<file path="src/rtl/rv_imem_responder.sv">
// rv_imem_responder
//   Answers instruction-fetch requests from a synchronous single-port memory.
//   Holds at most one request in flight, inserts WAIT_STATES wait cycles,
//   and flags requests outside [BASE_ADDR, BASE_ADDR + 4*MEM_WORDS) with o_err.
//
// Ports
//   i_clk, i_reset_n   clock, synchronous active-low reset
//   i_cyc, i_addr      fetch request valid and byte address
//   o_ack              one-cycle response strobe
//   o_instruction      fetched word (zero unless o_ack)
//   o_err              out-of-range response (only with o_ack)
//   o_busy             request outstanding
//   o_mem_re           memory read enable
//   o_mem_addr         memory word index
//   i_mem_rdata        memory data, valid the cycle after o_mem_re
module rv_imem_responder #(
  parameter int unsigned MEM_WORDS   = 4096,
  parameter logic [31:0] BASE_ADDR   = 32'h0000_0000,
  parameter int unsigned WAIT_STATES = 0,
  localparam int         AW          = $clog2(MEM_WORDS)
) (
  input  logic          i_clk,
  input  logic          i_reset_n,
  input  logic          i_cyc,
  input  logic [31:0]   i_addr,
  output logic          o_ack,
  output logic [31:0]   o_instruction,
  output logic          o_err,
  output logic          o_busy,
  output logic          o_mem_re,
  output logic [AW-1:0] o_mem_addr,
  input  logic [31:0]   i_mem_rdata
);

  typedef enum logic [1:0] {S_IDLE, S_WAIT, S_RESP} state_t;

  // 33-bit limit so a window touching the top of the address space cannot wrap.
  localparam logic [32:0] LIMIT = {1'b0, BASE_ADDR} + (33'(MEM_WORDS) << 2);

  state_t        state_q;
  logic [3:0]    cnt_q;
  logic [AW-1:0] addr_q;
  logic          err_q;

  logic          in_range;
  logic          accept;
  logic          last_wait;
  logic [AW-1:0] idx;

  assign in_range  = (i_addr >= BASE_ADDR) && ({1'b0, i_addr} < LIMIT);
  // BASE_ADDR is aligned to the window size, so subtracting it never changes
  // the index bits; the word index is taken straight from the address.
  assign idx       = i_addr[AW+1:2];
  assign accept    = i_reset_n && i_cyc && (state_q == S_IDLE || state_q == S_RESP);
  assign last_wait = (state_q == S_WAIT) && (cnt_q == 4'd1);

  always_ff @(posedge i_clk) begin
    if (!i_reset_n) begin
      state_q <= S_IDLE;
      cnt_q   <= 4'd0;
      addr_q  <= '0;
      err_q   <= 1'b0;
    end else begin
      case (state_q)
        S_IDLE, S_RESP: begin
          if (i_cyc) begin
            addr_q <= idx;
            err_q  <= !in_range;
            if (WAIT_STATES == 0) begin
              state_q <= S_RESP;
            end else begin
              state_q <= S_WAIT;
              cnt_q   <= 4'(WAIT_STATES);
            end
          end else begin
            state_q <= S_IDLE;
          end
        end
        S_WAIT: begin
          // i_cyc is ignored here; the pending request always completes.
          cnt_q <= cnt_q - 4'd1;
          if (cnt_q == 4'd1) state_q <= S_RESP;
        end
        default: state_q <= S_IDLE;
      endcase
    end
  end

  // Outputs are gated by reset so an in-flight request is never acknowledged
  // during the reset cycle itself.
  assign o_ack         = i_reset_n && (state_q == S_RESP);
  assign o_err         = o_ack && err_q;
  assign o_instruction = (o_ack && !err_q) ? i_mem_rdata : 32'h0;
  assign o_busy        = i_reset_n && (state_q != S_IDLE);
  // Read is issued the cycle before RESP: the accept cycle with no wait
  // states, otherwise the final wait cycle.
  assign o_mem_re      = i_reset_n && ((WAIT_STATES == 0) ? (accept && in_range)
                                                          : (last_wait && !err_q));
  assign o_mem_addr    = accept ? idx : addr_q;

endmodule

</file>
<file path="config.mk">
export PLATFORM = asap7
export DESIGN_NAME = rv_imem_responder
export DESIGN_NICKNAME = d
export VERILOG_FILES = /design/src/rtl/rv_imem_responder.sv
export SDC_FILE = /design/constraint.sdc
export NUM_CORES = 1
export LEC_CHECK = 0
export ABC_AREA = 0
export BUFFER_PORTS_ARGS = -buffer_cell BUFx2_ASAP7_75t_R
export CORE_MARGIN = 1.2
export CORE_UTILIZATION = 41
export CORNER = WC
export DETAILED_ROUTE_END_ITERATION = 8
export GPL_TIMING_DRIVEN = 0
export PLACE_DENSITY_LB_ADDON = 0.1
export REMOVE_ABC_BUFFERS = 1
export SYNTH_ARGS = -nofsm -noshare
export SYNTH_HDL_FRONTEND = slang
export SYNTH_SLANG_ARGS = --single-unit
</file>
<file path="constraint.sdc">
# times in ps, capacitances in fF
create_clock -name i_clk -period 650 [get_ports i_clk]
set_clock_uncertainty 15 [all_clocks]
set_input_delay 97.5 -clock i_clk [delete_from_list [all_inputs] [get_ports i_clk]]
set_output_delay 97.5 -clock i_clk [all_outputs]
set_load 2 [all_outputs]
</file>
# After elaboration in Yosys (flattened, before gate mapping)
# Index checks and enable logic that the tools add are counted.
# totals
ff_bits	19
latchBits	0
ramBits	0
rom_bits	0
in_bits	67
out_inout_bits	48
elab_cells	30
mem_count	0
# op_classes
n_addsub	1
mul	0
n_div	0
magnitude_cmp	1
n_eq_ne	4
n_shift	0
n_mux	5
bitwise	0
reduce_logical	15
# op_table
operator	n
$lt A32 B15 Y1 const B	1
$mux W32	1
$mux W12	1
$logic_and A1 B1 Y1	8
$eq A4 B1 Y1 const B	1
$mux W2	2
$pmux W2 S2	1
$sub A4 B1 Y4 const B	1
$eq A2 B1 Y1 const B	1
$eq A2 B2 Y1 const B	1
$logic_not A1 Y1	2
$logic_not A2 Y1	1
$ne A2 B1 Y1 const B	1
$reduce_and A2 Y1	1
$reduce_bool A2 Y1	1
$reduce_or A2 Y1	1
$logic_or A1 B1 Y1	1

# Longest topological paths before layout
# Gate-level depths: netlist (run 1).
# depth
word_depth	5
ltp_mapped	5
ltp_nobuf	3

# Worst setup path after synthesis (run 1)
# OpenSTA, ideal clock, no wires.
# synth_timing
kind	input-to-output
startpoint	input port i_addr[21]
endpoint	output port o_mem_re
arrival_ps	247.1
t_required_ps	537.5
setup_slack_ps	290.4
path_stages	3
n_path_buf	0
cell_sequence	OR4x1 > OR4x1 > NOR2x1
# synth_via
elab_chain_len	3
# synth_rtl
item	line	rtl
start, declared	25	input logic [31:0] i_addr,
$lt A32 B15 Y1	50	assign in_range = (i_addr >= BASE_ADDR) && ({1'b0, i_addr} < LIMIT);
$logic_and A1 B1 Y1 (2 in a row)	97	assign o_mem_re = i_reset_n && ((WAIT_STATES == 0) ? (accept && in_range)
end, declared	30	output logic o_mem_re,
# No other way between the ends.

# Worst setup path in the final report (run 1)
# layout_timing
startpoint	register state_q[1]
endpoint	output port o_instruction[21]
# layout_via
elab_chain_len	4
# layout_rtl
item	line	rtl
start, declared	40	state_t state_q;
start signal, assigned	59	state_q <= S_IDLE;
start signal, assigned	70	state_q <= S_RESP;
start signal, assigned	72	state_q <= S_WAIT;
$eq A2 B2 Y1	91	assign o_ack = i_reset_n && (state_q == S_RESP);
$logic_and A1 B1 Y1	91	
$logic_and A1 B1 Y1	93	assign o_instruction = (o_ack && !err_q) ? i_mem_rdata : 32'h0;
$mux W32	93	
end, declared	27	output logic [31:0] o_instruction,
# No other way between the ends.

==> impl_metrics.ini, run 1 <==
[run_status]
status = finished, final reports clean

[critical_path]
path_delay_family = simple AND/OR/NAND/NOR gates
critPathKind = flip-flop to output port
slowest_stage = AND3x1
cp.required_ps = 538
path_max_fanout = 32
end_kind = output port
critPathArrivalTime_ps = 430
crit_path_max_incr_delay_ps = 153
crit_chain = INVx1, AND3x1, AND2x2, BUFx2
worst_setup_path_start_kind = flip-flop
path_buf_inv = 2
setup.worst_path.start = state_q[1]$_SDFF_PN0_
r2r-start = err_q$_SDFFE_PN0P_

[logic_synthesis]
yosys-top-cells-area = DFFHQNx1 27%, AND2x2 19%, NAND2x1 14%, OA21x2 9.5%, OA211x2 9.3%
synth_comb_area_leader = simple AND/OR/NAND/NOR gates
synth_simple_gate_area_share = 0.407
yosys.area_share.adder = 0
synth-xor-area-share = 0
async_flop_share = 0
post-synth-top-area-fraction = 0.271
avgSynthCellArea_um2 = 0.113
yosysTopAreaCell = DFFHQNx1
synth-compound-area-share = 0.188
yosysWarnings = 1
seq_area_frac_synth = 0.271
ys_ff_latch = 14
syn_area_um2 = 15.0
syn-instance-count = 133
ys.flop_type = DFFHQNx1
ys_types = 16

[global_route]
track_usage = 0.0748
grt_pass1_vias = 1520
grt_max_degree = 33
grt_remaining_overflow = 0
grt_pass1_wl_um = 677

[floorplan]
io_pins = 115
core-area_um2 = 34.0
die_h_um = 8.46
dieArea_um2 = 71.5
start_util = 0.443
rows = 21
fp.dieW_um = 8.46

[finish]
n_fill_cell = 199
fin_nets = 296
utilization = 0.673
diodes = 0
area_growth_pct = 52.0
drive_above_1_share = 0.780
stdcell_area_um2 = 22.9
stdcell_count = 269

[sta]
max_freq_mhz = 1840
slew_violations = 0
rsz0062_at_grt = no
min_period_ps = 543
worst_pin_slew_ps = 283
fin_crit_sh = 0.835
finalSetupTns_ps = 0
finalHoldViolCount = 0
max_slew_margin = 0.114
worst_slack_ps = 107
setup_violations = 0
timing.hold.ws_ps = 68.3

[place]
place_area_um2 = 22.7
hpwl_um = 390
port-buffer-count = 112
dp_slack_ps = 115
gp_congestion = 0.557
dp_cells = 266

[clock_network]
clockBufferDepth = 2
cts_resized = 0
cts_tree = done
hold_buffers = 0
numCtsBuffers = 3
path_clk_slew_ps = 36
cts.sinks = 14
insertion_delay_ps = 60
cts_root_buffer = BUFx2
cts-htree-levels = 1
cts_setup_buffers = 0

[route]
post_drt_wl_per_cell_um = 1.65
drc = 0
finalWirelength_um = 445
first_iter_violations = 9
vias = 1504
dr.pass1.iters = 2
via_per_inst = 5.59
ant_nets = 0

[min_path]
hp-class = primary input to flip-flop
min_from = i_addr[13]

[power]
p_leak_nw = 323
fin_total_pwr_mw = 0.0514
internal_power_mw = 0.0364
switching_power_mw = 0.0147
pwr-share-clk = 0.184
p_per_area_nw_per_um2 = 2250
peakVddDrop_mv = 0.528
power_frac_seq = 0.436
swShare = 0.285
combPwrFrac = 0.381

[flow_run]
cap_violations = 0
worst reg2reg max path, stage delays in order (launching register included):
cell	delay (ps)
DFFHQNx1	86
INVx1	24
OA21x2	34
OA21x2	31
cell type report:
cell class / instances / area, µm² / share of cell area
Sequential cell: 14 / 4.08 / 0.178
Inverter: 4 / 0.233 / 0.0102
Clock buffer: 3 / 0.219 / 0.00956
Tap cell: 42 / 1.22 / 0.0535
Timing Repair Buffer: 112 / 8.16 / 0.357
Multi-Input combinational cell: 94 / 8.95 / 0.391
metal layers:
layer / track usage / wire, µm / up-vias / part of all wire
M7: 0 / 0 / - / 0
M6: 0 / 0 / 0 / 0
M5: 0.0479 / 73 / 0 / 0.16
M4: 0.0572 / 66 / 71 / 0.15
M3: 0.146 / 185 / 124 / 0.42
M2: 0.120 / 119 / 693 / 0.27
M1: - / - / 616 / -
cell usage after synthesis (2+ instances only):
library cell	n
BUFx2	16
OR4x1	4
DFFHQNx1	14
OR5x1	2
AND2x2	33
INVx1	3
OA211x2	12
OA21x2	14
BUFx3	4
NAND2x1	24
AND3x1	2
power groups by stage:
stage / Combinational [mW] / Sequential (mW) / Clock [mW]
after CTS: 0.0198 / 0.0224 / 0.00970
after detailed placement: 0.0197 / 0.0231 / 0
after global routing: 0.0207 / 0.0225 / 0.0104
final: 0.0196 / 0.0224 / 0.00944
after floorplan: 0.0100 / 0.0230 / 0
after global placement: 0.0195 / 0.0231 / 0
layout by cell type (no fill, tap or decap):
cell / count
AND2x2: 33
OA21x2: 14
AND3x1: 2
INVx1: 3
OR2x2: 1
OR4x1: 4
DFFHQNx1: 14
NAND2x2: 1
BUFx2: 115
NOR2x1: 1
OA211x2: 12
INVx5: 1
OR5x1: 2
NAND2x1: 24
flip-flops by register name, indices dropped and copies added, names as in the netlist:
register	count
addr_q	12
err_q	1
state_q	1
cell families (layout without fill, tap and decap cells):
logic type / Yosys count / after routing
simple gates: 68 / 68
buf+inv: 25 / 119
flops: 14 / 14
compound gates: 26 / 26
path summary, 6_finish.rpt:
check,to,cells after the start,slack (ps)
min reg2reg,addr_q[9]$_SDFFE_PN0P_,2,111
max,o_instruction[21],4,107
min,addr_q[11]$_SDFFE_PN0P_,2,68
max reg2reg,err_q$_SDFFE_PN0P_,3,446
(Power assumes the default switching activity.)
==> run 2, diff against run 1 <==
--- a/config.mk
+++ b/config.mk
@@ -5,7 +5,7 @@
 export SDC_FILE = /design/constraint.sdc
 export NUM_CORES = 1
 export LEC_CHECK = 0
-export ABC_AREA = 0
+export ABC_AREA = 1
 export BUFFER_PORTS_ARGS = -buffer_cell BUFx2_ASAP7_75t_R
 export CORE_MARGIN = 1.2
 export CORE_UTILIZATION = 41
==> constraint.sdc (replaced) <==
# times in ps, capacitances in fF
create_clock -name i_clk -period 550 [get_ports i_clk]
set_clock_uncertainty 15 [all_clocks]
set_input_delay 82.5 -clock i_clk [delete_from_list [all_inputs] [get_ports i_clk]]
set_output_delay 82.5 -clock i_clk [all_outputs]
set_load 2 [all_outputs]
==> impl_metrics.ini, run 2 <==
[critical_path]
worst_setup_path_start_kind = primary input
path_max_fanout = 35
critPathArrivalTime_ps = 401
cp.required_ps = 453
critPathKind = primary input to output port
end_kind = output port

[place]
gp_congestion = 0.509
place_area_um2 = 26.0
hpwl_um = 389
dp_cells = 279
port-buffer-count = 112

[finish]
area_growth_pct = 48.3
fin_nets = 305
multi_input_area_um2 = 11.5
top_register = addr_q
final_common_cell = BUFx2
n_fill_cell = 234
stdcell_area_um2 = 26.4
diodes = 0
layout_common_cells = 115 x BUFx2, 28 x AND3x4, 24 x AO21x1
utilization = 0.650
seq_area_um2 = 4.10
drive_above_1_share = 0.641
top_regs = addr_q (12), err_q (1), state_q (1)
stdcell_count = 283
largest_register_ffs = 12

[sta]
max_freq_mhz = 2010
setup_violations = 0
max_slew_margin = 0.199
worst_pin_slew_ps = 256
min_period_ps = 498
finalHoldViolCount = 0
rsz0062_at_grt = no
slew_violations = 0
fin_crit_sh = 0.906
finalSetupTns_ps = 0

[power]
p_leak_nw = 391
pwr-share-clk = 0.224
combPwrFrac = 0.368
fin_total_pwr_mw = 0.0647
internal_power_mw = 0.0450
power_frac_seq = 0.408
swShare = 0.299
p_per_area_nw_per_um2 = 2450
switching_power_mw = 0.0193
peakVddDrop_mv = 1.19

[logic_synthesis]
post-synth-top-area-fraction = 0.322
yosysTopAreaCell = AND3x4
seq_area_frac_synth = 0.230
yosysWarnings = 1
ys_types = 19
ys_top_cells_by_count = 28 x AND3x4, 24 x AO21x1, 16 x AND3x1, 14 x DFFHQNx1, 13 x INVx1
syn-instance-count = 131
ys.flop_type = DFFHQNx1
async_flop_share = 0
ys_ff_latch = 14
yosys-top-cells-area = AND3x4 32%, DFFHQNx1 23%, AO21x1 12%, AND3x1 7.9%, NOR2x1 5.4%
avgSynthCellArea_um2 = 0.136
syn_area_um2 = 17.8
yosysMostFrequentCell = AND3x4

[floorplan]
fp.dieW_um = 8.98
dieArea_um2 = 80.7
core-area_um2 = 40.6
rows = 23
io_pins = 115
die_h_um = 8.98
start_util = 0.438

[clock_network]
insertion_delay_ps = 62
hold_buffers = 0
cts_resized = 0
cts.sinks = 14
cts_tree = done
cts_setup_buffers = 0
path_clk_slew_ps = 39
cts-htree-levels = 1
cts_root_buffer = BUFx2
numCtsBuffers = 3
clockBufferDepth = 2

[route]
ant_nets = 0
vias = 1534
first_iter_violations = 14
drc = 0
finalWirelength_um = 452
dr.pass1.iters = 3
post_drt_wl_per_cell_um = 1.60
via_per_inst = 5.42

[global_route]
grt_pass1_vias = 1574
grt_max_degree = 36
grt_pass1_wl_um = 712
track_usage = 0.0691
grt_remaining_overflow = 0

[flow_run]
cap_violations = 0

[min_path]
hp-class = primary input to flip-flop

[run_status]
status = finished, final reports clean
run 2: area by class of cell:
| cell class | count | share of cell area |
|---|---|---|
| Multi-Input combinational cell | 91 | 0.437 |
| Timing Repair Buffer | 113 | 0.317 |
| Sequential cell | 14 | 0.155 |
| Tap cell | 46 | 0.0509 |
| Inverter | 15 | 0.0265 |
| Clock buffer | 4 | 0.0127 |
run 2: logic make-up (layout without fill, tap and decap cells):
kind of cell / after synthesis / count (layout) / synth area share
buffers and inverters: 26 / 132 / 0.122
AOI/OAI and AO/OA: 25 / 25 / 0.125
DFF: 14 / 14 / 0.230
and+or+nand+nor: 66 / 66 / 0.523
run 2: worst paths after layout:
kind | start | to | slack, ps | cells after the start
min | i_addr[7] | addr_q[5]$_SDFFE_PN0P_ | 54 | 3
min reg2reg | addr_q[3]$_SDFFE_PN0P_ | addr_q[3]$_SDFFE_PN0P_ | 82 | 2
max reg2reg | err_q$_SDFFE_PN0P_ | err_q$_SDFFE_PN0P_ | 269 | 3
max | i_reset_n | o_instruction[5] | 52 | 5
run 2: metal layers:
metal  vias to the layer above  GRT usage  routed length [µm]
M4                          66     0.0547                  68
M3                         124      0.119                 182
M1                         649          -                   -
M2                         695      0.117                 138
M5                           0     0.0554                  62
M7                           -          0                   0
M6                           0          0                   0
run 2: metrics by stage:
step | setup slack, ps | hold slack [ps]
finish | 51.8 | 54.0
global route | 37.8 | 50.0
CTS | 53.6 | 51.1
detailed placement | 53.9 | 81.7
global placement | 14.9 | 81.6
floorplan | 82.7 | 78.3
run 2: critical path: stages:
cell    delay, ps
BUFx2          53
INVx3          28
NOR2x2        118
AND3x4         75
BUFx2          35
run 2: power groups by stage:
stage	Sequential (mW)	Clock, mW	Combinational [mW]
2_1_floorplan	0.0278	0	0.0113
3_3_place_gp	0.0280	0	0.0228
3_5_place_dp	0.0274	0	0.0240
4_1_cts	0.0264	0.0149	0.0241
5_1_grt	0.0265	0.0154	0.0251
6_report	0.0264	0.0145	0.0238
==> run 3, diff against run 2 <==
==> constraint.sdc (replaced) <==
# times in ps, capacitances in fF
create_clock -name i_clk -period 495 [get_ports i_clk]
set_clock_uncertainty 15 [all_clocks]
set_input_delay 74.25 -clock i_clk [delete_from_list [all_inputs] [get_ports i_clk]]
set_output_delay 74.25 -clock i_clk [all_outputs]
set_load 2 [all_outputs]
==> impl_metrics.ini, run 3 (synthesized netlist as in run 2, its figures left out) <==
[place]
dp_slack_ps = 15.4
gp_congestion = 0.509
hpwl_um = 389
port-buffer-count = 112

[clock_network]
cts_tree = done
cts_setup_buffers = 0
cts_root_buffer = BUFx2
cts.sinks = 14
insertion_delay_ps = 62
numCtsBuffers = 3
path_clk_slew_ps = 40
clockBufferDepth = 2
cts-htree-levels = 1
cts_resized = 0
hold_buffers = 0

[critical_path]
cp.required_ps = 406
path_delay_family = flip-flops
worst_setup_path_start_kind = flip-flop
end_kind = output port
critPathKind = flip-flop to output port
crit_chain = BUFx10, AND3x4, BUFx2
critPathArrivalTime_ps = 378
slowest_stage = DFFHQNx2
crit_path_max_incr_delay_ps = 160
path_max_fanout = 18
path_buf_inv = 2

[route]
finalWirelength_um = 463
ant_nets = 0
dr.pass1.iters = 2
drc = 0
m4_length_um = 70
wl_m3_um = 185
drt-m2-wl_um = 142
vias = 1556
post_drt_wl_per_cell_um = 1.63
via_per_inst = 5.48
first_iter_violations = 8

[finish]
final_common_cell = BUFx2
n_fill_cell = 235
diodes = 0
top_regs = addr_q (12), err_q (1), state_q (1)
top_register = addr_q
layout_common_cells = 115 x BUFx2, 28 x AND3x4, 24 x AO21x1
utilization = 0.653
largest_register_ffs = 12
drive_above_1_share = 0.643
area_growth_pct = 49.1
fin_nets = 306

[global_route]
grt_max_degree = 36
grt_pass1_wl_um = 712
grt_remaining_overflow = 0
grt_pass1_vias = 1574
track_usage = 0.0691

[floorplan]
io_pins = 115
start_util = 0.438
dieArea_um2 = 80.7
die_h_um = 8.98
fp.dieW_um = 8.98
rows = 23
core-area_um2 = 40.6

[sta]
timing.hold.ws_ps = 45.7
finalSetupTns_ps = 0
min_period_ps = 467
setup_violations = 0
slew_violations = 0
max_slew_margin = 0.524
fin_crit_sh = 0.944
finalHoldViolCount = 0
worst_pin_slew_ps = 152
rsz0062_at_grt = no
max_freq_mhz = 2140
worst_slack_ps = 27.9

[flow_run]
cap_violations = 0

[power]
p_per_area_nw_per_um2 = 2720
peakVddDrop_mv = 1.32
p_leak_nw = 393
fin_total_pwr_mw = 0.0720

[min_path]
hp-class = primary input to flip-flop

[run_status]
status = finished, final reports clean
## run 3: final timing paths
path                     startpoint                     end  slack [ps]  cells past startpoint
max              err_q$_SDFFE_PN0P_        o_instruction[5]          28                      3
min                       i_addr[7]  addr_q[5]$_SDFFE_PN0P_          46                      3
max reg2reg      err_q$_SDFFE_PN0P_      err_q$_SDFFE_PN0P_         214                      3
min reg2reg  addr_q[3]$_SDFFE_PN0P_  addr_q[3]$_SDFFE_PN0P_          82                      2
## run 3: routing by layer
layer  track usage  share of wire
M2           0.117           0.31
M7               0              0
M3           0.119           0.40
M5          0.0554           0.14
M4          0.0547           0.15
M6               0              0
## run 3: final cells by class
cell class / count / area [µm²] / share of cell area
Multi-Input combinational cell: 92 / 11.7 / 0.440
Timing Repair Buffer: 113 / 8.37 / 0.316
Sequential cell: 14 / 4.10 / 0.155
Tap cell: 46 / 1.34 / 0.0506
Inverter: 15 / 0.700 / 0.0264
Clock buffer: 4 / 0.335 / 0.0127
## run 3: report_power, final
part	leakage [nW]	internal, mW	switching, mW	total (mW)
Clock	4.71	0.00770	0.00840	0.0161
Combinational	349	0.0143	0.0118	0.0265
Sequential	39.5	0.0279	0.00149	0.0294
Total	393	0.0499	0.0217	0.0720
## run 3: through the flow
stage          instances  cell area (µm²)
2_1_floorplan        120             16.3
3_3_place_gp         278             25.8
3_5_place_dp         279             26.0
4_1_cts              283             26.4
5_1_grt              284             26.5
6_report             284             26.5
## run 3: worst min-delay path: cells and delay by family
family	cells	cell delay, ps
compound gates	1	27
simple gates	1	24
buf+inv	1	23
